This design was run with modified .lib files in place of the original ASAP7 PDK's. Gate delays, capacitances and power were changed (see the excerpt below), so these are not the results of the original ASAP7. The PDK's .lef, .gds and wire RC files are unchanged.

--- src/rtl/program_loader.sv ---
// program_loader
//   Writer side of the instruction memory. Receives a program as a byte
//   stream (valid/ready), assembles little-endian 32-bit words and writes them
//   to instruction RAM at consecutive word addresses starting at BASE_ADDR.
//   The CPU is held in reset until a load completes successfully.
//
//   Stream format: 4-byte LE length N (in words), then N words, LSB first.
//
// Ports
//   clk          in   1   system clock, rising edge
//   reset        in   1   asynchronous active-high reset
//   start        in   1   one-cycle pulse, begins a load (honoured in IDLE/DONE/ERROR)
//   in_valid     in   1   in_byte is valid
//   in_byte      in   8   stream byte
//   in_ready     out  1   loader accepts in_byte this cycle (LEN and DATA only)
//   mem_we       out  1   imem write enable, one cycle per word
//   mem_address  out  32  imem byte address, word aligned
//   mem_data     out  32  imem write data
//   cpu_hold     out  1   holds the CPU in reset while high
//   done         out  1   load finished OK (level)
//   error        out  1   length rejected (level)
//   words_loaded out  16  words written in the current or last load
module program_loader #(
  parameter logic [31:0] BASE_ADDR = 32'h0000_0000,
  parameter int unsigned MAX_WORDS = 1024
) (
  input  logic        clk,
  input  logic        reset,
  input  logic        start,
  input  logic        in_valid,
  input  logic [7:0]  in_byte,
  output logic        in_ready,
  output logic        mem_we,
  output logic [31:0] mem_address,
  output logic [31:0] mem_data,
  output logic        cpu_hold,
  output logic        done,
  output logic        error,
  output logic [15:0] words_loaded
);

  typedef enum logic [2:0] {
    S_IDLE  = 3'd0,
    S_LEN   = 3'd1,
    S_DATA  = 3'd2,
    S_WRITE = 3'd3,
    S_DONE  = 3'd4,
    S_ERROR = 3'd5
  } state_t;

  localparam logic [31:0] MAX_WORDS_W = 32'(MAX_WORDS);

  state_t      state_q;
  logic [1:0]  byte_cnt_q;
  logic [31:0] len_q;
  logic [31:0] word_q;
  logic        in_ready_q;
  logic        mem_we_q;
  logic [31:0] mem_address_q;
  logic [31:0] mem_data_q;
  logic        cpu_hold_q;
  logic        done_q;
  logic        error_q;
  logic [15:0] words_loaded_q;

  logic        byte_xfer;
  logic [31:0] len_d;
  logic [31:0] word_d;
  logic [15:0] words_loaded_d;
  logic        last_word;
  logic [31:0] write_addr;

  // Byte-lane merge of the incoming byte into the length and data registers.
  always_comb begin
    byte_xfer      = in_valid && in_ready_q;
    len_d          = len_q;
    word_d         = word_q;
    len_d[{3'd0, byte_cnt_q} * 5'd8 +: 8]  = in_byte;
    word_d[{3'd0, byte_cnt_q} * 5'd8 +: 8] = in_byte;
    words_loaded_d = words_loaded_q + 16'd1;
    // N is compared as a full 32-bit value so huge lengths never alias.
    last_word      = ({16'd0, words_loaded_d} == len_q);
    write_addr     = BASE_ADDR + {14'd0, words_loaded_q, 2'b00};
  end

  // Load FSM with all outputs registered.
  always_ff @(posedge clk or posedge reset) begin
    if (reset) begin
      state_q        <= S_IDLE;
      byte_cnt_q     <= 2'd0;
      len_q          <= 32'd0;
      word_q         <= 32'd0;
      in_ready_q     <= 1'b0;
      mem_we_q       <= 1'b0;
      mem_address_q  <= BASE_ADDR;
      mem_data_q     <= 32'd0;
      cpu_hold_q     <= 1'b1;
      done_q         <= 1'b0;
      error_q        <= 1'b0;
      words_loaded_q <= 16'd0;
    end else begin
      // Write strobe is a single-cycle pulse unless re-armed below.
      mem_we_q <= 1'b0;
      case (state_q)
        S_IDLE, S_DONE, S_ERROR: begin
          if (start) begin
            state_q        <= S_LEN;
            byte_cnt_q     <= 2'd0;
            in_ready_q     <= 1'b1;
            words_loaded_q <= 16'd0;
            done_q         <= 1'b0;
            error_q        <= 1'b0;
            cpu_hold_q     <= 1'b1;
          end
        end
        S_LEN: begin
          if (byte_xfer) begin
            len_q      <= len_d;
            byte_cnt_q <= byte_cnt_q + 2'd1;
            if (byte_cnt_q == 2'd3) begin
              if (len_d == 32'd0) begin
                state_q    <= S_DONE;
                in_ready_q <= 1'b0;
                done_q     <= 1'b1;
                cpu_hold_q <= 1'b0;
              end else if (len_d > MAX_WORDS_W) begin
                state_q    <= S_ERROR;
                in_ready_q <= 1'b0;
                error_q    <= 1'b1;
              end else begin
                state_q <= S_DATA;
              end
            end
          end
        end
        S_DATA: begin
          if (byte_xfer) begin
            word_q     <= word_d;
            byte_cnt_q <= byte_cnt_q + 2'd1;
            if (byte_cnt_q == 2'd3) begin
              // Present the write during the WRITE cycle itself.
              state_q       <= S_WRITE;
              in_ready_q    <= 1'b0;
              mem_we_q      <= 1'b1;
              mem_address_q <= write_addr;
              mem_data_q    <= word_d;
            end
          end
        end
        S_WRITE: begin
          words_loaded_q <= words_loaded_d;
          if (last_word) begin
            state_q    <= S_DONE;
            done_q     <= 1'b1;
            cpu_hold_q <= 1'b0;
          end else begin
            state_q    <= S_DATA;
            in_ready_q <= 1'b1;
          end
        end
        default: begin
          state_q    <= S_IDLE;
          in_ready_q <= 1'b0;
        end
      endcase
    end
  end

  assign in_ready     = in_ready_q;
  assign mem_we       = mem_we_q;
  assign mem_address  = mem_address_q;
  assign mem_data     = mem_data_q;
  assign cpu_hold     = cpu_hold_q;
  assign done         = done_q;
  assign error        = error_q;
  assign words_loaded = words_loaded_q;

endmodule
--- config.mk ---
export PLATFORM = asap7
export DESIGN_NAME = program_loader
export DESIGN_NICKNAME = d
export VERILOG_FILES = /design/src/rtl/program_loader.sv
export SDC_FILE = /design/constraint.sdc
export NUM_CORES = 1
export LEC_CHECK = 0
export ABC_AREA = 1
export BC_NLDM_LIB_FILES = /design/modified/asap7sc7p5t_AO_RVT_FF_nldm_211120.lib /design/modified/asap7sc7p5t_INVBUF_RVT_FF_nldm_220122.lib /design/modified/asap7sc7p5t_OA_RVT_FF_nldm_211120.lib /design/modified/asap7sc7p5t_SIMPLE_RVT_FF_nldm_211120.lib /design/modified/asap7sc7p5t_SEQ_RVT_FF_nldm_220123.lib
export BUFFER_PORTS_ARGS = -buffer_cell BUFx2_ASAP7_75t_R
export CAP_MARGIN = 10
export CORE_AREA = 0.8 0.8 17 17.2
export CORNER = BC
export CTS_CLUSTER_SIZE = 14
export DETAILED_ROUTE_END_ITERATION = 8
export DIE_AREA = 0 0 17.8 18
export MAX_ROUTING_LAYER = M5
export PLACE_DENSITY = 0.71
export SLEW_MARGIN = 20
export SYNTH_ARGS = -nofsm -noshare
export SYNTH_HDL_FRONTEND = slang
export SYNTH_SLANG_ARGS = --single-unit
--- constraint.sdc ---
# times in ps, capacitances in fF
create_clock -name clk -period 405 [get_ports clk]
set_clock_uncertainty 5 [all_clocks]
set_input_delay 20.25 -clock clk [delete_from_list [all_inputs] [get_ports clk]]
set_output_delay 20.25 -clock clk [all_outputs]
set_load 1 [all_outputs]
--- asap7_excerpts/config.mk ---
# From asap7/config.mk (excerpt)
# The design's config.mk overrides what is set with ?=.
export DONT_USE_CELLS          = *x1p*_ASAP7* *xp*_ASAP7*
export DONT_USE_CELLS          += SDF* ICG*
export MIN_ROUTING_LAYER       ?= M2
export MIN_CLK_ROUTING_LAYER   ?= M4
export MAX_ROUTING_LAYER       ?= M7
--- asap7_excerpts/tech.lef ---
# From asap7/lef/asap7_tech_1x_201209.lef (excerpt)
LAYER M1
  TYPE ROUTING ;
  DIRECTION VERTICAL ;
  PITCH 0.036 ;
  WIDTH 0.018 ;
END M1
LAYER M2
  TYPE ROUTING ;
  DIRECTION HORIZONTAL ;
  WIDTH 0.018 ;
  PITCH 0.045 0.036 ;
END M2
LAYER M3
  TYPE ROUTING ;
  DIRECTION VERTICAL ;
  PITCH 0.036 ;
  WIDTH 0.018 ;
END M3
LAYER M4
  TYPE ROUTING ;
  DIRECTION HORIZONTAL ;
  PITCH 0.048 ;
  WIDTH 0.024 ;
END M4
LAYER M5
  TYPE ROUTING ;
  DIRECTION VERTICAL ;
  PITCH 0.048 ;
  WIDTH 0.024 ;
END M5
LAYER M6
  TYPE ROUTING ;
  DIRECTION HORIZONTAL ;
  PITCH 0.064 ;
  WIDTH 0.032 ;
END M6
LAYER M7
  TYPE ROUTING ;
  DIRECTION VERTICAL ;
  PITCH 0.064 ;
  WIDTH 0.032 ;
  TYPE ROUTING ;
  DIRECTION VERTICAL ;
END M7
# From asap7/lef/asap7sc7p5t_28_R_1x_220121a.lef (excerpt)
SITE asap7sc7p5t
  CLASS CORE ;
  SIZE 0.054 BY 0.270 ;
END asap7sc7p5t
--- asap7_excerpts/setRC.tcl ---
# From asap7/setRC.tcl (excerpt)
# Resistance in kohm and capacitance in fF, per um of wire. Final timing uses extracted values instead.
set_layer_rc -layer M2 -resistance 4.62311E-02 -capacitance 1.84542E-01
set_layer_rc -layer M3 -resistance 3.63251E-02 -capacitance 1.53955E-01
set_layer_rc -layer M4 -resistance 2.03083E-02 -capacitance 1.89434E-01
set_layer_rc -layer M5 -resistance 1.93005E-02 -capacitance 1.71593E-01
set_layer_rc -layer M6 -resistance 1.18619E-02 -capacitance 1.76146E-01
set_layer_rc -layer M7 -resistance 1.25311E-02 -capacitance 1.47030E-01
set_wire_rc -signal -resistance 3.23151E-02 -capacitance 1.73323E-01
set_wire_rc -clock -resistance 5.13971E-02 -capacitance 1.44549E-01
--- asap7_excerpts/modified/cells.lib ---
/* modified .lib: these are not the original PDK's values */
/* An excerpt, not the whole library; the values are the modified ones that the flow read. Cells:
   for some kinds of gate, the type with the most instances after synthesis of the first run. Some
   cells of the worst setup path after layout of the first run are included. Delay tables are given
   for some arcs of that path, cut to the rows and columns near its slews and loads. Where several
   tables fit an arc's edges, the slowest sets its delay; tables that set no delay on this path are
   left out. Further tables are examples, with their first few index points only. All files have the
   units and conditions of the first. Everything else is left out. */
/* /design/modified/asap7sc7p5t_AO_RVT_FF_nldm_211120.lib (modified) */
library (asap7sc7p5t_AO_RVT_FF_nldm_211120) {
  delay_model : table_lookup;
  capacitive_load_unit (1,ff);
  leakage_power_unit : "1pW";
  time_unit : "1ps";
  voltage_unit : "1V";
  nom_voltage : 0.77;
  lu_table_template (delay_template_7x7_x1) {
    variable_1 : input_net_transition;
    variable_2 : total_output_net_capacitance;
  }
  power_lut_template (power_template_7x7_x1) {
    variable_1 : input_transition_time;
    variable_2 : total_output_net_capacitance;
  }
  cell (AO21x1_ASAP7_75t_R) {
    area : 0.08748;
    pin (Y) {
      direction : output;
      function : "(A1 * A2) + (B)";
      timing () {
        related_pin : "B";
        timing_sense : positive_unate;
        timing_type : combinational;
        when : "(!A1 * A2)";
        cell_fall (delay_template_7x7_x1) {
          index_1 ("5, 10");
          index_2 ("0.72, 1.44, 2.88");
          values ( \
            "7.64281, 8.75614, 10.6903", \
            "8.21136, 9.32555, 11.254" \
          );
        }
      }
    }
    pin (A1) {
      direction : input;
      capacitance : 0.595208;
    }
    pin (A2) {
      direction : input;
      capacitance : 0.608806;
    }
    pin (B) {
      direction : input;
      capacitance : 0.609084;
    }
  }
  cell (AOI21x1_ASAP7_75t_R) {
    area : 0.11664;
    leakage_power () {
      value : 138.155;
    }
    pin (Y) {
      direction : output;
      function : "(!A1 * !B) + (!A2 * !B)";
      internal_power () {
        related_pin : "B";
        when : "(!A1 * !A2)";
        rise_power (power_template_7x7_x1) {
          index_1 ("5, 10, 20");
          index_2 ("0.36, 0.72, 1.44");
          values ( \
            "0.406, 0.411977, 0.41819", \
            "0.399168, 0.402484, 0.408334", \
            "0.404474, 0.40566, 0.407789" \
          );
        }
      }
    }
    pin (A1) {
      direction : input;
      capacitance : 1.1902;
    }
    pin (A2) {
      direction : input;
      capacitance : 1.04618;
    }
    pin (B) {
      direction : input;
      capacitance : 1.19196;
    }
  }
}
/* /design/modified/asap7sc7p5t_INVBUF_RVT_FF_nldm_220122.lib (modified) */
library (asap7sc7p5t_INVBUF_RVT_FF_nldm_211120) {
  lu_table_template (delay_template_7x7_x1) {
    variable_1 : input_net_transition;
    variable_2 : total_output_net_capacitance;
  }
  cell (BUFx2_ASAP7_75t_R) {
    area : 0.0729;
    leakage_power () {
      value : 125.249;
    }
    pin (Y) {
      direction : output;
      function : "A";
    }
    pin (A) {
      direction : input;
      capacitance : 0.698221;
    }
  }
  cell (BUFx3_ASAP7_75t_R) {
    area : 0.08748;
    pin (Y) {
      direction : output;
      function : "A";
      timing () {
        related_pin : "A";
        timing_sense : positive_unate;
        timing_type : combinational;
        cell_rise (delay_template_7x7_x1) {
          index_1 ("5, 10");
          index_2 ("11.52, 23.04, 46.08");
          values ( \
            "12.6751, 18.7418, 30.7736", \
            "13.5532, 19.6207, 31.6507" \
          );
        }
      }
    }
    pin (A) {
      direction : input;
      capacitance : 0.839151;
    }
  }
  cell (INVx1_ASAP7_75t_R) {
    area : 0.04374;
    leakage_power () {
      value : 31.9639;
    }
    pin (Y) {
      direction : output;
      function : "!A";
    }
    pin (A) {
      direction : input;
      capacitance : 0.895668;
    }
  }
  cell (INVx2_ASAP7_75t_R) {
    area : 0.05832;
    pin (Y) {
      direction : output;
      function : "!A";
      timing () {
        related_pin : "A";
        timing_sense : negative_unate;
        timing_type : combinational;
        cell_fall (delay_template_7x7_x1) {
          index_1 ("20, 40, 80");
          index_2 ("11.52, 23.04, 46.08");
          values ( \
            "16.5981, 27.1465, 48.1427", \
            "21.3178, 32.274, 53.1798", \
            "27.9313, 41.7389, 63.3934" \
          );
        }
      }
    }
    pin (A) {
      direction : input;
      capacitance : 1.72979;
    }
  }
}
/* /design/modified/asap7sc7p5t_OA_RVT_FF_nldm_211120.lib (modified) */
library (asap7sc7p5t_OA_RVT_FF_nldm_211120) {
  lu_table_template (delay_template_7x7_x1) {
    variable_1 : input_net_transition;
    variable_2 : total_output_net_capacitance;
  }
  cell (OA21x2_ASAP7_75t_R) {
    area : 0.10206;
    leakage_power () {
      value : 182.325;
    }
    pin (Y) {
      direction : output;
      function : "(A1 * B) + (A2 * B)";
      timing () {
        related_pin : "A1";
        timing_sense : positive_unate;
        timing_type : combinational;
        cell_rise (delay_template_7x7_x1) {
          index_1 ("5, 10");
          index_2 ("1.44, 2.88, 5.76");
          values ( \
            "14.3599, 16.6833, 20.6631", \
            "15.7017, 18.0256, 22.0023" \
          );
        }
      }
    }
    pin (A1) {
      direction : input;
      capacitance : 0.754396;
    }
    pin (A2) {
      direction : input;
      capacitance : 0.791158;
    }
    pin (B) {
      direction : input;
      capacitance : 0.776312;
    }
  }
}
/* /design/modified/asap7sc7p5t_SIMPLE_RVT_FF_nldm_211120.lib (modified) */
library (asap7sc7p5t_SIMPLE_RVT_FF_nldm_250407) {
  lu_table_template (delay_template_7x7) {
    variable_1 : input_net_transition;
    variable_2 : total_output_net_capacitance;
  }
  power_lut_template (power_template_7x7) {
    variable_1 : input_transition_time;
    variable_2 : total_output_net_capacitance;
  }
  cell (AND2x2_ASAP7_75t_R) {
    area : 0.08748;
    pin (Y) {
      direction : output;
      function : "(A * B)";
      timing () {
        related_pin : "B";
        timing_sense : positive_unate;
        timing_type : combinational;
        cell_fall (delay_template_7x7) {
          index_1 ("20, 40, 80");
          index_2 ("1.44, 2.88");
          values ( \
            "16.1419, 18.058", \
            "20.2785, 22.3158", \
            "26.1268, 28.3223" \
          );
        }
      }
    }
    pin (A) {
      direction : input;
      capacitance : 0.769117;
    }
    pin (B) {
      direction : input;
      capacitance : 0.784735;
    }
  }
  cell (AND3x1_ASAP7_75t_R) {
    area : 0.08748;
    cell_leakage_power : 78.0236;
    leakage_power () {
      value : 78.0236;
    }
    pin (Y) {
      direction : output;
      function : "(A * B * C)";
    }
    pin (A) {
      direction : input;
      capacitance : 0.888518;
    }
    pin (B) {
      direction : input;
      capacitance : 0.832928;
    }
    pin (C) {
      direction : input;
      capacitance : 0.877767;
    }
  }
  cell (NAND2x1_ASAP7_75t_R) {
    area : 0.08748;
    cell_leakage_power : 119.757;
    leakage_power () {
      value : 119.757;
    }
    pin (Y) {
      direction : output;
      function : "(!A) + (!B)";
      timing () {
        related_pin : "A";
        timing_sense : negative_unate;
        timing_type : combinational;
        cell_rise (delay_template_7x7) {
          index_1 ("10, 20");
          index_2 ("0.72, 1.44, 2.88, 5.76");
          values ( \
            "8.83034, 10.7237, 14.4072, 21.6208", \
            "11.5566, 13.8094, 17.6382, 24.8648" \
          );
        }
      }
    }
    pin (A) {
      direction : input;
      capacitance : 1.48899;
    }
    pin (B) {
      direction : input;
      capacitance : 1.49116;
    }
  }
  cell (NOR2x1_ASAP7_75t_R) {
    area : 0.08748;
    cell_leakage_power : 66.5157;
    leakage_power () {
      value : 66.5157;
    }
    pin (Y) {
      direction : output;
      function : "(!A * !B)";
      internal_power () {
        related_pin : "B";
        rise_power (power_template_7x7) {
          index_1 ("5, 10, 20");
          index_2 ("0.72, 1.44");
          values ( \
            "0.623571, 0.637982", \
            "0.607549, 0.6195", \
            "0.604718, 0.610782" \
          );
        }
      }
    }
    pin (A) {
      direction : input;
      capacitance : 1.39448;
    }
    pin (B) {
      direction : input;
      capacitance : 1.41336;
    }
  }
  cell (NOR2x2_ASAP7_75t_R) {
    area : 0.1458;
    pin (Y) {
      direction : output;
      function : "(!A * !B)";
      timing () {
        related_pin : "B";
        timing_sense : negative_unate;
        timing_type : combinational;
        cell_rise (delay_template_7x7) {
          index_1 ("40, 80, 160");
          index_2 ("23.04, 46.08, 92.16");
          values ( \
            "39.9855, 66.0006, 118.219", \
            "50.8897, 77.5343, 129.675", \
            "66.4111, 99.3529, 152.696" \
          );
        }
      }
    }
    pin (A) {
      direction : input;
      capacitance : 2.69864;
    }
    pin (B) {
      direction : input;
      capacitance : 2.85002;
    }
  }
  cell (OR5x1_ASAP7_75t_R) {
    area : 0.11664;
    cell_leakage_power : 94.3828;
    leakage_power () {
      value : 94.3828;
    }
    pin (Y) {
      direction : output;
      function : "(A) + (B) + (C) + (D) + (E)";
      timing () {
        related_pin : "A";
        timing_sense : positive_unate;
        timing_type : combinational;
        cell_rise (delay_template_7x7) {
          index_1 ("5, 10");
          index_2 ("0.72, 1.44, 2.88");
          values ( \
            "10.2188, 12.0445, 15.3577", \
            "11.5137, 13.3392, 16.6603" \
          );
        }
      }
    }
    pin (A) {
      direction : input;
      capacitance : 0.641094;
    }
    pin (B) {
      direction : input;
      capacitance : 0.5904;
    }
    pin (C) {
      direction : input;
      capacitance : 0.588136;
    }
    pin (D) {
      direction : input;
      capacitance : 0.588594;
    }
    pin (E) {
      direction : input;
      capacitance : 0.634663;
    }
  }
  cell (TIEHIx1_ASAP7_75t_R) {
    area : 0.04374;
    cell_leakage_power : 1.47889;
    leakage_power () {
      value : 1.47889;
    }
    pin (H) {
      direction : output;
      function : "1";
    }
  }
  cell (XNOR2x2_ASAP7_75t_R) {
    area : 0.16038;
    cell_leakage_power : 223.829;
    leakage_power () {
      value : 223.829;
    }
    pin (Y) {
      direction : output;
      function : "(A * B) + (!A * !B)";
      timing () {
        related_pin : "A";
        timing_sense : non_unate;
        timing_type : combinational;
        cell_rise (delay_template_7x7) {
          index_1 ("5, 10, 20");
          index_2 ("1.44, 2.88");
          values ( \
            "12.6485, 14.0316", \
            "13.3533, 14.7397", \
            "14.5869, 15.9715" \
          );
        }
      }
    }
    pin (A) {
      direction : input;
      capacitance : 1.08224;
    }
    pin (B) {
      direction : input;
      capacitance : 1.01434;
    }
  }
}
/* /design/modified/asap7sc7p5t_SEQ_RVT_FF_nldm_220123.lib (modified) */
library (asap7sc7p5t_SEQ_RVT_FF_nldm_220123) {
  lu_table_template (delay_template_7x7) {
    variable_1 : input_net_transition;
    variable_2 : total_output_net_capacitance;
  }
  power_lut_template (passive_power_template_7x1) {
    variable_1 : input_transition_time;
  }
  cell (DFFASRHQNx1_ASAP7_75t_R) {
    area : 0.37908;
    leakage_power () {
      value : 162.07;
    }
    pin (QN) {
      direction : output;
      function : "IQN";
      timing () {
        related_pin : "CLK";
        timing_sense : non_unate;
        timing_type : rising_edge;
        cell_rise (delay_template_7x7) {
          index_1 ("5, 10");
          index_2 ("0.72, 1.44");
          values ( \
            "20.6886, 22.6664", \
            "21.537, 23.5206" \
          );
        }
      }
    }
    pin (CLK) {
      direction : input;
      capacitance : 0.508184;
      internal_power () {
        when : "(!D * !RESETN * !SETN * !QN)";
        rise_power (passive_power_template_7x1) {
          index_1 ("5, 10, 20");
          values ( \
            "0.438195, 0.431855, 0.425713" \
          );
        }
      }
    }
    pin (D) {
      direction : input;
      capacitance : 0.629663;
    }
    pin (RESETN) {
      direction : input;
      capacitance : 0.810938;
    }
    pin (SETN) {
      direction : input;
      capacitance : 1.1761;
    }
    ff (IQN,IQNN) {
      clear : "!SETN";
      clocked_on : "CLK";
      next_state : "!D";
      preset : "!RESETN";
    }
  }
}
(results with the modified .lib)
== Word-level counts from Yosys, hierarchy flattened ==
Cells that the tools add are included.
W data, S select, Z words.

* Add/subtract/negate cells: 3
* Magnitude comparators: 1
* Equal/unequal tests: 19
* Mux-type cells: 44
* Shifts and indexed selects: 2
* Reduce and logical (&&, ||, !) cells: 18

{| class="wikitable"
|+ Operators by type and width
! cell !! count
|-
| $bwmux W32 || 2
|-
| $eq A16 B32 Y1 || 1
|-
| $gt A32 B11 Y1 const B || 1
|-
| $logic_not A32 Y1 || 1
|-
| $pmux W16 S2 || 1
|-
| $shift A8 B7 Y32 const A || 1
|-
| $shiftx A8 B7 Y32 || 1
|-
| $mux W1 || 24
|-
| $mux W3 || 8
|-
| $ne A2 B2 Y1 const B || 10
|-
| $add A16 B1 Y16 const B || 1
|-
| $mux W16 || 1
|-
| $pmux W3 S4 || 1
|-
| $reduce_and A6 Y1 || 2
|-
| $neg A5 Y7 || 1
|-
| $reduce_and A7 Y1 || 1
|-
| $eq A3 B2 Y1 const B || 2
|-
| $eq A3 B3 Y1 const B || 2
|-
| $pmux W1 S3 || 2
|-
| $reduce_and A2 Y1 || 3
|-
| $reduce_and A3 Y1 || 2
|-
| $reduce_bool A2 Y1 || 3
|-
| $reduce_and A5 Y1 || 1
|-
| $mux W2 || 2
|-
| 13 further kinds || 13
|}

* Bits in registers: 138
* Logic and storage cells: 99
* Bits of input ports: 12

== Longest topological paths before layout ==
Gate-level depths: netlist of the first run.

* Depth after elaboration: 9
* Depth in mapped cells: 15
* Mapped depth without buffers: 13

== Worst setup path after synthesis of the first run ==
OpenSTA, ideal clock, no wires.

* Path type: register to register
* Start: register words_loaded_q[0], in the netlist words_loaded[0]
* End: register done_q, in the netlist done
* Library setup time: 8.2 ps
* Arrival: 155.8 ps
* Path buffers: 1
* Data required time: 391.8 ps
* Path slack: 236.1 ps
* Stages on the path, launching flop included: 12
* Path through: DFFASRHQNx1 -> NOR2x2 -> AND3x1 -> BUFx2 -> XOR2x2 -> XNOR2x2 -> NOR2x1 -> NAND2x1 -> AOI211x1 -> AO31x2 -> AOI21x1 -> AOI21x1

* Longest elaborated chain between the ends: 4

{| class="wikitable"
|+ RTL lines
! item !! line !! text
|-
| start: declaration || 64 || <nowiki>logic [15:0] words_loaded_q;</nowiki>
|-
| start signal: assignment || 151 || <nowiki>words_loaded_q <= words_loaded_d;</nowiki>
|-
| $add A16 B1 Y16 || 80 || <nowiki>words_loaded_d = words_loaded_q + 16'd1;</nowiki>
|-
| $eq A16 B32 Y1 || 82 || <nowiki>last_word = ({16'd0, words_loaded_d} == len_q);</nowiki>
|-
| $ne A2 B2 Y1 (no source line) || - ||
|-
| $reduce_and A6 Y1 (no source line) || - ||
|-
| end signal: assignment || 98 || <nowiki>done_q <= 1'b0;</nowiki>
|-
| end signal: assignment || 111 || <nowiki>done_q <= 1'b0;</nowiki>
|-
| end signal: assignment || 124 || <nowiki>done_q <= 1'b1;</nowiki>
|-
| end: declaration || 62 || <nowiki>logic done_q;</nowiki>
|}

No other way between the ends.
A chain may end at the register's enable or synchronous reset.

== Worst setup path in the final report of the first run ==
* Start: register byte_cnt_q[0]
* End: register error_q, in the netlist error

* Longest elaborated chain between the ends: 6
* Elaborated cells on any way between the ends: 11
* Those cells by class: add/sub (1); order compare (1); eq/ne (4); shift (2); mux (1); reduce/logical (2)

{| class="wikitable"
|+ RTL lines
! item !! line !! text
|-
| start: declaration || 54 || <nowiki>logic [1:0] byte_cnt_q;</nowiki>
|-
| start signal: assignment || 119 || <nowiki>byte_cnt_q <= byte_cnt_q + 2'd1;</nowiki>
|-
| start signal: assignment || 139 || <nowiki>byte_cnt_q <= byte_cnt_q + 2'd1;</nowiki>
|-
| $neg A5 Y7 || 78 || <nowiki>len_d[{3'd0, byte_cnt_q} * 5'd8 +: 8] = in_byte;</nowiki>
|-
| $shiftx A8 B7 Y32 / $shift A8 B7 Y32 (equally long branches) || 78 ||
|-
| $bwmux W32 || 78 ||
|-
| $gt A32 B11 Y1 / $logic_not A32 Y1 (equally long branches) || 126, 121 ||
|-
| $ne A2 B2 Y1 (no source line) || - ||
|-
| $reduce_and A6 Y1 (no source line) * || - ||
|-
| end signal: assignment || 99 || <nowiki>error_q <= 1'b0;</nowiki>
|-
| end signal: assignment || 112 || <nowiki>error_q <= 1'b0;</nowiki>
|-
| end signal: assignment || 129 || <nowiki>error_q <= 1'b1;</nowiki>
|-
| end: declaration || 63 || <nowiki>logic error_q;</nowiki>
|}

Mark *: on every way between the ends. The rest lies on a longest branch, timed or not.

== Cells and area after synthesis of the first run, for the excerpt's cell types ==
{| class="wikitable"
|+ Instances and area
! cell type !! count !! area (um^2)
|-
| INVx1 || 134 || 5.861
|-
| DFFASRHQNx1 || 130 || 49.280
|-
| AOI21x1 || 112 || 13.064
|-
| NOR2x1 || 87 || 7.611
|-
| NAND2x1 || 76 || 6.648
|-
| AO21x1 || 72 || 6.299
|-
| OA21x2 || 64 || 6.532
|-
| BUFx2 || 60 || 4.374
|-
| AND3x1 || 18 || 1.575
|-
| AND2x2 || 15 || 1.312
|-
| XNOR2x2 || 7 || 1.123
|-
| NOR2x2 || 6 || 0.875
|-
| OR5x1 || 3 || 0.350
|-
| BUFx3 || 3 || 0.262
|-
| INVx2 || 3 || 0.175
|-
| TIEHIx1 || 1 || 0.044
|-
| other types (20) || 73 || 10.731
|-
| total || 864 || 116.115
|}

== Cell delays on the worst setup path of the routed design of the first run ==
Extracted parasitics: loads include the wires, and delays are computed at the effective capacitance, not at the whole load.

* Path type: register to register
* Clock arrival at the launching flip-flop: 39.3 ps

{| class="wikitable"
|+ Arc by arc
! cell type !! arc !! edge in and out !! input wire delay (ps) !! slew at the input (ps) !! fanout !! load capacitance (fF) !! arc delay (ps)
|-
| DFFASRHQNx1 || CLK->QN || rise->rise || 0.0 || 7.1 || 1 || 0.86 || 21.4
|-
| BUFx3 || A->Y || rise->rise || 0.0 || 7.9 || 29 || 38.24 || 23.0
|-
| INVx2 || A->Y || rise->fall || 5.9 || 54.4 || 14 || 18.73 || 30.1
|-
| NOR2x2 || B->Y || fall->rise || 2.3 || 47.9 || 24 || 31.30 || 48.2
|-
| AOI21x1 || A2->Y || rise->fall || 1.9 || 94.0 || 3 || 3.95 || 12.0
|-
| NAND2x1 || A->Y || fall->rise || 0.3 || 17.5 || 1 || 1.40 || 12.9
|-
| NOR2x1 || A->Y || rise->fall || 0.1 || 14.4 || 1 || 1.53 || 10.3
|-
| NAND2x1 || A->Y || fall->rise || 0.1 || 11.7 || 1 || 1.68 || 11.8
|-
| NOR2x1 || A->Y || rise->fall || 0.2 || 14.8 || 3 || 3.85 || 15.2
|-
| AND2x2 || B->Y || fall->fall || 0.6 || 22.0 || 1 || 0.62 || 15.5
|-
| AO21x1 || A1->Y || fall->fall || 0.0 || 4.7 || 1 || 0.68 || 7.1
|-
| AO21x1 || B->Y || fall->fall || 0.0 || 3.6 || 1 || 1.16 || 8.1
|-
| AOI21x1 || A2->Y || fall->rise || 0.1 || 4.9 || 1 || 0.68 || 3.8
|}

* Arrival: 270.4 ps
* Data required time: 428.0 ps
* Path slack: 157.6 ps

(results with the modified .lib)
==> results of run 1 <==
-- layout make-up --
type                            count  area [µm²]
Clock buffer                       21        3.98
Tap cell                          120        3.50
Clock inverter                     11       0.904
Multi-Input combinational cell    528        55.4
Fill cell                        1392         129
Tie cell                          146        6.39
Sequential cell                   130        49.3
Timing Repair Buffer               99        7.35
Inverter                          138        6.17
-- cells in the final DEF, fill, tap and decap left out, types with 6 or more instances in the layout --
cell | Yosys | final
AND2x2 | 15 | 15
AND3x1 | 18 | 18
AND4x1 | 8 | 8
AO211x2 | 6 | 6
AO21x1 | 72 | 72
AO32x1 | 16 | 16
AOI211x1 | 10 | 10
AOI21x1 | 112 | 112
BUFx10 | 0 | 16
BUFx2 | 60 | 96
DFFASRHQNx1 | 130 | 130
INVx1 | 134 | 133
INVx3 | 0 | 6
NAND2x1 | 76 | 76
NOR2x1 | 87 | 87
NOR2x2 | 6 | 6
OA21x2 | 64 | 64
TIEHIx1 | 1 | 130
TIELOx1 | 1 | 16
XNOR2x2 | 7 | 7
XOR2x2 | 7 | 7
-- cell families after synthesis --
| logic type | Yosys count | synth area share [%] |
|---|---|---|
| AOI/OAI and AO/OA | 287 | 27.7 |
| other | 2 | 0.0753 |
| and+or+nand+nor | 227 | 18.1 |
| buffers and inverters | 204 | 9.74 |
| DFF | 130 | 42.4 |
| xor gates and xnor gates | 14 | 1.93 |
-- worst paths after layout --
check | start | to | depth (start not counted)
worst max-delay path | byte_cnt_q[0] | error | 12
worst min-delay path | start | cpu_hold | 4
worst max register to register | byte_cnt_q[0] | error | 12
worst min register to register | in_ready | in_ready | 1
max in group asynchronous | reset | cpu_hold | 2
min in group asynchronous | reset | mem_data[3] | 2
-- routing by layer --
metal  up-vias  part of all wire [%]  global-route usage, %
M7           -                     0                      -
M6           0                     0                      -
M5           0                   2.7                   2.23
M4          90                   7.2                   1.93
M3         401                    50                   17.5
M2        4564                    40                   20.9
M1        3031                     -                      -
-- metrics by stage --
step                      setup slack (ps)  util, %
after CTS                              162     50.8
final                                  158     50.8
after global routing                   148     50.8
after floorplan                        132        -
after global placement                 168     48.6
after detailed placement               165     48.6
-- critical path, stage by stage, from the launching register on --
cell         delay (ps)
DFFASRHQNx1          21
BUFx3                23
INVx2                30
NOR2x2               48
AOI21x1              12
NAND2x1              13
NOR2x1               10
NAND2x1              12
NOR2x1               15
AND2x2               15
AO21x1                7
AO21x1                8
AOI21x1               4
-- registers in the layout, indices dropped and copies added (netlist names) --
signal,count
mem_we,1
mem_data,32
mem_address,16
state_q,3
len_q,32
word_q,24
in_ready,1
error,1
words_loaded,16
byte_cnt_q,2
done,1
cpu_hold,1
-- report_power, final --
group / internal, mW / switching (mW)
clock network: 0.345 / 0.237
logic: 0.622 / 0.651
registers: 0.825 / 0.145
total: 1.79 / 1.03
==> summary.txt, run 1 <==
Yosys
  – Number of warning messages in the yosys log: 1
  – Area share of the largest cell type after synthesis: 42.4%
  – Area contributors post-synth: DFFASRHQNx1 (42%), AOI21x1 (11%), NOR2x1 (6.6%), NAND2x1 (5.7%), OA21x2 (5.6%)
  – Post-synthesis register bit count: 130
  – Top cells by instance count after synthesis: INVx1 (134), DFFASRHQNx1 (130), AOI21x1 (112)
  – Sequential fraction of the synthesis area: 42.4%
  – Flip-flop cell with the highest count after synthesis: DFFASRHQNx1
  – Post-Synthesis Cells: 864
  – Number of distinct library cells after synthesis: 36
  – Mean instance size in the synthesized netlist: 0.134 µm²
  – Area of the mapped netlist: 116 µm²
  – Proportion of synthesized flip-flops having asynchronous set or reset: 100%
  – Cell taking the most area after synthesis: DFFASRHQNx1
  – Most common cell in the synthesized netlist: INVx1

GRT
  – Via count of the first global-routing pass: 7,384
  – Global-route wire length before repair: 3640 µm
  – Grt ovf: 0
  – Largest net degree at the start of global routing: 78
  – All-Layer GR Usage: 11.3%

Timing
  – Tightest Pin Transition: 209 ps
  – Final-layout setup total negative slack: 0 ps
  – Final critical delay including setup and external delays: 247 ps
  – Share of the cycle needed by the critical path after routing: 61.1%
  – Count of final hold-check violations: 0
  – Setup violations, final: 0
  – Worst hold slack: 1.64 ps
  – FMAX: 4040 MHz
  – Slew margin rel.: 34.7%
  – Max-slew violation count: 0
  – Unrepaired setup endpoints after global routing: false

Floorplanning
  – Core area: 262 µm²
  – Starting density of the core: 44.4%
  – Top Ports: 97
  – Total die area: 320 µm²
  – Horizontal die dimension: 17.8 µm
  – Standard-cell rows: 60
  – Height of the chip: 18 µm

Place
  – HPWL after detailed placement: 1590 µm
  – Placed cell count: 1,147
  – Count of buffers inserted at the top-level ports: 80
  – Global placer's final weighted congestion: 0.609
  – Placement-stage cell area: 127 µm²

Critical path
  – Max Fanout on Critical Path: 29
  – Signal arrival time at the worst endpoint: 270 ps
  – Reg2reg setup slack: 158 ps
  – CP endpoint kind: flop
  – Startpoint types: flop
  – Setup Crit Path Kind: flop to flop
  – Required time of the critical path: 428 ps

Clock tree
  – Buffer type at the clock tree root: BUFx4
  – TritonCTS clock tree: done
  – H-Tree Level Count: 4
  – Cts hold-fix bufs: 12
  – Number of gates given a new drive strength after cts: 0
  – Count of clock tree sinks: 130
  – CTS Buf Count: 17
  – Worst-case clock buffer depth: 2
  – Insertion delay of the later-clocked pin in the worst-skew pair: 40 ps
  – Clock transition at the registers of the reported paths: 8 ps
  – Post-CTS setup-driven buffer insertion count: 0

Job
  – Number of max-cap violations: 0

Drt
  – Average wire length per cell after detail routing: 1.90 µm
  – M2 layer wirelength in the final routing: 906 µm
  – 1st-pass router iterations: 3
  – Remaining number of nets flagged by the antenna check after routing: 0
  – Count of routing violations after the opening detailed-route iteration: 187
  – M4 wire length: 163 µm
  – Via total after detailed routing: 8,086
  – Vias per cell: 6.78
  – M3 Wirelength: 1130 µm
  – Final WL: 2270 µm
  – Residual DRC: 0

Power
  – Leakage: 90.7 nW
  – Pwr dens: 21,200 mW/mm²
  – Largest voltage drop on the vdd net: 7.31 mV
  – Total power consumption of the routed design: 2.83 mW

Final layout
  – Nets@finish: 1,072
  – Layout Cell Area excl Fill: 133 µm²
  – Area growth, synth to finish: 14.5%
  – Share of cells above drive strength 1: 23.9%
  – Number of diodes added for antenna fixing: 0
  – Non-filler cells, final: 1,193

Hold path
  – Type of the tightest min-delay check: input port to flop

Status
  – Run status: completed
Note: power is estimated with default switching activity, not from simulation.
==> inputs of run 2 (changes only) <==
PLACE_DENSITY = 0.73   (was 0.71)
clock period = 203 ps   (was 405 ps; I/O delays follow)
(results with the modified .lib)
==> run 2 against run 1 <==
- die area unchanged
- worst setup slack got worse by 150 ps
- utilization increased by 1.3 points
- total power increased by 100%
- clock-buffer cell count increased by 1
- clock power increased by 110%
- non-clock buffer count increased by 35
- combinational power increased by 100%
- critical path depth unchanged
- register-to-register slack got worse by 150 ps
- critical path type unchanged
- maximum frequency increased by 30%
==> summary.txt, run 2 (synthesis results as in run 1) <==
Status
  – Run status: completed

Timing
  – Slew margin rel.: 63.2% (+28 points)
  – Tightest Pin Transition: 118 ps (-91.2 ps)
  – Final critical delay including setup and external delays: 191 ps (-56.6 ps)
  – Final-layout setup total negative slack: 0 ps (unchanged)
  – Share of the cycle needed by the critical path after routing: 94.0% (+33 points)
  – Count of final hold-check violations: 0 (unchanged)
  – Max-slew violation count: 0 (unchanged)
  – Setup violations, final: 0 (unchanged)
  – Unrepaired setup endpoints after global routing: false
  – FMAX: 5240 MHz (+30%)

GRT
  – Via count of the first global-routing pass: 7,500 (+1.6%)
  – Largest net degree at the start of global routing: 48 (-38%)
  – Grt ovf: 0 (unchanged)
  – All-Layer GR Usage: 11.9% (+0.55 points)
  – Global-route wire length before repair: 3800 µm (+4.5%)

Drt
  – Residual DRC: 0 (unchanged)
  – Via total after detailed routing: 8,256 (+2.1%)
  – 1st-pass router iterations: 4 (+1)
  – Average wire length per cell after detail routing: 1.92 µm (+1.3%)
  – Count of routing violations after the opening detailed-route iteration: 222 (+19%)
  – Remaining number of nets flagged by the antenna check after routing: 0 (unchanged)
  – Vias per cell: 6.72 (-0.81%)
  – Final WL: 2360 µm (+4.2%)

Clock tree
  – H-Tree Level Count: 4 (unchanged)
  – CTS Buf Count: 17 (unchanged)
  – Worst-case clock buffer depth: 2 (unchanged)
  – Insertion delay of the later-clocked pin in the worst-skew pair: 39 ps (about the same)
  – Post-CTS setup-driven buffer insertion count: 0 (unchanged)
  – TritonCTS clock tree: done
  – Number of gates given a new drive strength after cts: 0 (unchanged)
  – Clock transition at the registers of the reported paths: 9 ps (about the same)
  – Buffer type at the clock tree root: BUFx4
  – Count of clock tree sinks: 130 (unchanged)
  – Cts hold-fix bufs: 29 (+17)

Power
  – Combinational share of power: 45.1% (about the same)
  – Sequential share of power: 33.7% (-0.6 points)
  – Part of the power in the clock network: 21.2% (+0.6 points)
  – Pwr dens: 42,300 mW/mm² (+99%)
  – Largest voltage drop on the vdd net: 12.5 mV (+71%)
  – Share of total power consumed by net switching: 36.1% (-0.46 points)
  – Leakage: 95.7 nW (+5.6%)
  – Cell-internal power: 3.68 mW (+110%)
  – Total net switching power: 2.08 mW (+100%)

Final layout
  – Commonest non-fill, non-tap cell in the layout: INVx1
  – Number of diodes added for antenna fixing: 0 (unchanged)
  – Commonest non-fill, non-tap cells in the layout: INVx1 (133), DFFASRHQNx1 (130), TIEHIx1 (130), AOI21x1 (112), BUFx2 (110)
  – Fraction of the core area covered by cells at the end of the flow: 52.2% (+1.3 points)
  – Area growth, synth to finish: 17.5%
  – Non-filler cells, final: 1,228 (+2.9%)
  – Share of cells above drive strength 1: 26.3% (+2.4 points)
  – Nets@finish: 1,107 (+3.3%)
  – Layout Cell Area excl Fill: 136 µm² (+2.6%)

Floorplanning
  – Height of the chip: 18 µm (unchanged)
  – Horizontal die dimension: 17.8 µm (unchanged)
  – Standard-cell rows: 60 (unchanged)
  – Core area: 262 µm² (unchanged)
  – Starting density of the core: 44.4% (unchanged)
  – Top Ports: 97 (unchanged)
  – Total die area: 320 µm² (unchanged)

Place
  – Placed cell count: 1,167 (+1.7%)
  – Global placer's final weighted congestion: 0.609 (about the same)
  – Count of buffers inserted at the top-level ports: 80 (unchanged)
  – HPWL after detailed placement: 1680 µm (+5.9%)
  – Placement-stage cell area: 129 µm² (+1.6%)

Critical path
  – CP endpoint kind: flop
  – Required time of the critical path: 226 ps (-202 ps)
  – Max Fanout on Critical Path: 14 (-52%)
  – Startpoint types: flop
  – Signal arrival time at the worst endpoint: 214 ps (-57 ps)
  – Setup Crit Path Kind: flop to flop

Hold path
  – Type of the tightest min-delay check: input port to flop

Job
  – Number of max-cap violations: 0 (unchanged)
-- run 2: changes by cell type in the layout (fill, tap and decap cells not counted) --
cell / before / now
INVx2: 4 / 6
BUFx6f: 2 / 7
BUFx16f: 1 / 2
INVx3: 6 / 3
BUFx8: 0 / 1
BUFx3: 4 / 19
BUFx2: 96 / 110
-- run 2: metal layers --
| metal | wire length [µm] | vias up | track usage [%] |
|---|---|---|---|
| M1 | - | 3101 | - |
| M2 | 888 | 4609 | 21.5 |
| M3 | 1210 | 454 | 19.0 |
| M4 | 204 | 92 | 1.98 |
| M5 | 62 | 0 | 2.09 |
| M6 | 0 | 0 | - |
| M7 | 0 | - | - |
-- run 2: area by class of cell --
class	count	area, µm²
Clock inverter	10	0.802
Sequential cell	130	49.3
Tie cell	146	6.39
Tap cell	120	3.50
Timing Repair Buffer	134	10.5
Clock buffer	22	4.40
Inverter	138	6.17
Fill cell	1365	125
Multi-Input combinational cell	528	55.4
-- run 2: path summary, 6_finish.rpt --
kind	start	to	slack, ps	cells after the start
setup / recovery	byte_cnt_q[1]	error	12	12
hold / removal	in_byte[4]	mem_data[20]	0.8	5
setup reg to reg	byte_cnt_q[1]	error	12	12
hold reg to reg	in_ready	in_ready	17	1
max in group asynchronous	reset	len_q[2]	134	5
min in group asynchronous	reset	word_q[0]	2	4
-- run 2: power groups by stage --
stage	Clock (mW)	Sequential [mW]	Combinational [mW]
2_1_floorplan	0	1.91	2.33
3_3_place_gp	0	1.95	2.54
3_5_place_dp	0	1.96	2.56
4_1_cts	1.23	1.94	2.60
5_1_grt	1.26	1.96	2.71
6_report	1.22	1.94	2.60
-- run 2: stage by stage --
| step | total power [mW] | setup WS [ps] | hold slack, ps |
|---|---|---|---|
| after floorplan | 4.24 | 34.1 | 2.04 |
| after global placement | 4.50 | 19.1 | 11.7 |
| after detailed placement | 4.52 | 16.8 | 11.8 |
| after CTS | 5.77 | 14.1 | 0.262 |
| after global routing | 5.92 | 7.23 | 0.115 |
| final | 5.77 | 12.2 | 0.849 |
-- run 2: worst max-delay path, stage by stage (launching register included) --
cell,delay (ps)
DFFASRHQNx1,39
INVx6,13
NOR2x2,21
AOI21x1,9
AND2x2,18
NAND2x2,13
NOR2x2,11
NAND2x2,10
INVx2,5
AND2x2,12
AO21x1,7
AO21x1,8
AOI21x1,4
==> inputs of run 3 (changes only) <==
ABC_AREA = 0   (was 1)
CORE_AREA = 0.8 0.8 16.3 16.5   (was 0.8 0.8 17 17.2)
DIE_AREA = 0 0 17.1 17.3   (was 0 0 17.8 18)
PLACE_DENSITY = 0.74   (was 0.73)
(results with the modified .lib)
==> run 3 against run 2 <==
- worst setup slack worse by 4.4 ps
- largest cell class is now registers
- register-to-register slack worse by 4 ps
- critical path depth down 4
==> summary.txt, run 3 <==
Clock tree
  – Insertion delay of the later-clocked pin in the worst-skew pair: 39 ps (about the same)
  – H-Tree Level Count: 4 (unchanged)
  – TritonCTS clock tree: done
  – Clock transition at the registers of the reported paths: 10 ps (about the same)
  – CTS Buf Count: 17 (unchanged)
  – Buffer type at the clock tree root: BUFx4
  – Count of clock tree sinks: 130 (unchanged)
  – Post-CTS setup-driven buffer insertion count: 0 (unchanged)
  – Worst-case clock buffer depth: 2 (unchanged)

Timing
  – Final critical delay including setup and external delays: 195 ps (+4.44 ps)
  – Unrepaired setup endpoints after global routing: false
  – Tightest Pin Transition: 71.6 ps (-46.3 ps)
  – Share of the cycle needed by the critical path after routing: 96.2% (+2.2 points)
  – Slew margin rel.: 77.6% (+14 points)
  – Setup violations, final: 0 (unchanged)
  – Setup slack after layout: 7.72 ps (-4.44 ps)
  – Count of final hold-check violations: 0 (unchanged)
  – Max-slew violation count: 0 (unchanged)
  – FMAX: 5120 MHz (-2.3%)
  – Final-layout setup total negative slack: 0 ps (unchanged)

Yosys
  – Area contributors post-synth: DFFASRHQNx1 (46%), OA21x2 (6.3%), AO21x1 (6.1%), NAND2x1 (5.5%), NOR2x1 (5.0%)
  – Area of the mapped netlist: 106 µm² (-8.4%)
  – Mean instance size in the synthesized netlist: 0.140 µm² (+4.3%)
  – Proportion of synthesized flip-flops having asynchronous set or reset: 100% (unchanged)
  – Sequential fraction of the synthesis area: 46.3% (+3.9 points)
  – Flip-flop cell with the highest count after synthesis: DFFASRHQNx1
  – Post-synthesis register bit count: 130 (unchanged)
  – Post-Synthesis Cells: 759 (-12%)
  – Area share of the largest cell type after synthesis: 46.3% (+3.9 points)
  – Most common cell in the synthesized netlist: DFFASRHQNx1
  – Cell taking the most area after synthesis: DFFASRHQNx1
  – Number of distinct library cells after synthesis: 41 (+14%)
  – Top cells by instance count after synthesis: DFFASRHQNx1 (130), INVx1 (93), AO21x1 (74)
  – Number of warning messages in the yosys log: 1 (unchanged)

Place
  – HPWL after detailed placement: 1530 µm (-9.0%)
  – Pre-CTS setup slack: 11.5 ps (-5.24 ps)
  – Count of buffers inserted at the top-level ports: 80 (unchanged)
  – Global placer's final weighted congestion: 0.672 (+10%)
  – Placed cell count: 1,072 (-8.1%)

Floorplanning
  – Core area: 242 µm² (-7.5%)
  – Starting density of the core: 44.0% (-0.41 points)
  – Height of the chip: 17.3 µm (-3.9%)
  – Horizontal die dimension: 17.1 µm (-3.9%)
  – Top Ports: 97 (unchanged)
  – Standard-cell rows: 58 (-3.3%)
  – Total die area: 296 µm² (-7.7%)

Critical path
  – Startpoint types: flop
  – Crit. Startpoint: words_loaded[0]
  – Signal arrival time at the worst endpoint: 218 ps (+5 ps)
  – Required time of the critical path: 226 ps (about the same)
  – Max Fanout on Critical Path: 11 (-3)
  – Setup Crit Path Kind: flop to flop
  – Worst flop-to-flop path startpoint: words_loaded[0]
  – CP endpoint kind: flop

Final layout
  – Commonest non-fill, non-tap cells in the layout: DFFASRHQNx1 (130), TIEHIx1 (130), BUFx2 (118), INVx1 (91), AO21x1 (74)
  – Number of diodes added for antenna fixing: 0 (unchanged)
  – Fraction of the core area covered by cells at the end of the flow: 53.3% (+1.1 points)
  – Non-filler cells, final: 1,142 (-7.0%)
  – Area of the multi-input gates: 47.3 µm² (-15%)
  – FILL cells: 1,226 (-10%)
  – Nets@finish: 1,025 (-7.4%)
  – Share of cells above drive strength 1: 32.9% (+6.7 points)
  – Register area: 49.3 µm² (unchanged)
  – Area growth, synth to finish: 21.2%

GRT
  – Via count of the first global-routing pass: 6,964 (-7.1%)
  – Global-route wire length before repair: 3490 µm (-8.3%)
  – All-Layer GR Usage: 11.7% (-0.17 points)
  – Grt ovf: 0 (unchanged)
  – Largest net degree at the start of global routing: 46 (-4.2%)

Drt
  – Remaining number of nets flagged by the antenna check after routing: 0 (unchanged)
  – 1st-pass router iterations: 4 (unchanged)
  – Count of routing violations after the opening detailed-route iteration: 190 (-14%)
  – Via total after detailed routing: 7,662 (-7.2%)
  – Average wire length per cell after detail routing: 1.91 µm (-0.90%)
  – Final WL: 2180 µm (-7.8%)
  – Vias per cell: 6.71 (-0.21%)
  – Residual DRC: 0 (unchanged)

Job
  – Number of max-cap violations: 0 (unchanged)

Power
  – Pwr dens: 50,000 mW/mm² (+18%)
  – Leakage: 90.4 nW (-5.6%)
  – Largest voltage drop on the vdd net: 17.2 mV (+38%)
  – Total power consumption of the routed design: 6.44 mW (+12%)

Hold path
  – Type of the tightest min-delay check: input port to flop
  – Min-delay src: in_byte[7]

Status
  – Run status: completed
-- run 3: worst max-delay path, cell delays in order, from the launching register on --
cell	delay, ps
DFFASRHQNx1	24
OR4x2	31
BUFx6f	11
OR3x1	23
XNOR2x2	14
AND4x1	20
AND5x2	25
AND2x4	14
OA21x2	14
-- run 3: logic make-up after synthesis --
logic type / count (synthesis) / synth area share, %
other: 2 / 0.0822
AO/OA/AOI/OAI: 199 / 19.8
AND/OR/NAND/NOR: 234 / 20.5
buffers and inverters: 167 / 9.17
flip-flops: 130 / 46.3
XOR/XNOR: 27 / 4.10
-- run 3: per-stage QoR --
| stage | instance area (µm²) | hold WS [ps] |
|---|---|---|
| 2_1_floorplan | 113 | 14.3 |
| 3_3_place_gp | 121 | 16.2 |
| 3_5_place_dp | 121 | 16.3 |
| 4_1_cts | 129 | 0.122 |
| 5_1_grt | 129 | 0.525 |
| 6_report | 129 | 0.586 |
-- run 3: what timing repair did --
action                                  in CTS  in global routing
hold buffers                                37                  1
endpoints found under the hold margin       89                  1
endpoints found under the setup margin       0                  0
gates resized for setup                      0                  0
-- run 3: worst paths after layout --
kind | end | slack, ps | cells after the start
max | done | 8 | 8
min | word_q[15] | 0.6 | 5
min in group asynchronous | len_q[3] | 6 | 5
min reg2reg | mem_data[25] | 16 | 1
max reg2reg | done | 8 | 8
max in group asynchronous | word_q[4] | 133 | 6
-- run 3: power breakdown --
group	total, mW	switching [mW]	internal, mW
clock	1.29	0.488	0.806
sequential	2.29	0.396	1.89
combinational	2.86	1.17	1.69
total	6.44	2.05	4.39
-- run 3: routing by layer --
| layer | vias up | wire length, µm | track usage, % | part of all wire [%] |
|---|---|---|---|---|
| M7 | - | 0 | - | 0 |
| M6 | 0 | 0 | - | 0 |
| M5 | 0 | 59 | 2.46 | 2.7 |
| M4 | 74 | 194 | 2.50 | 8.9 |
| M3 | 467 | 1100 | 18.3 | 50 |
| M2 | 4277 | 825 | 20.8 | 38 |
| M1 | 2844 | - | - | - |
-- run 3: final cells by class --
type                    instances  share of cell area, %
flip-flops and latches        130                   38.2
multi-input cells             460                   36.7
repair buffers                165                   10.0
clock inverters                10                  0.701
inverters                      93                   3.18
clock buffers                  22                   3.61
well taps                     116                   2.62
tie cells                     146                   4.95
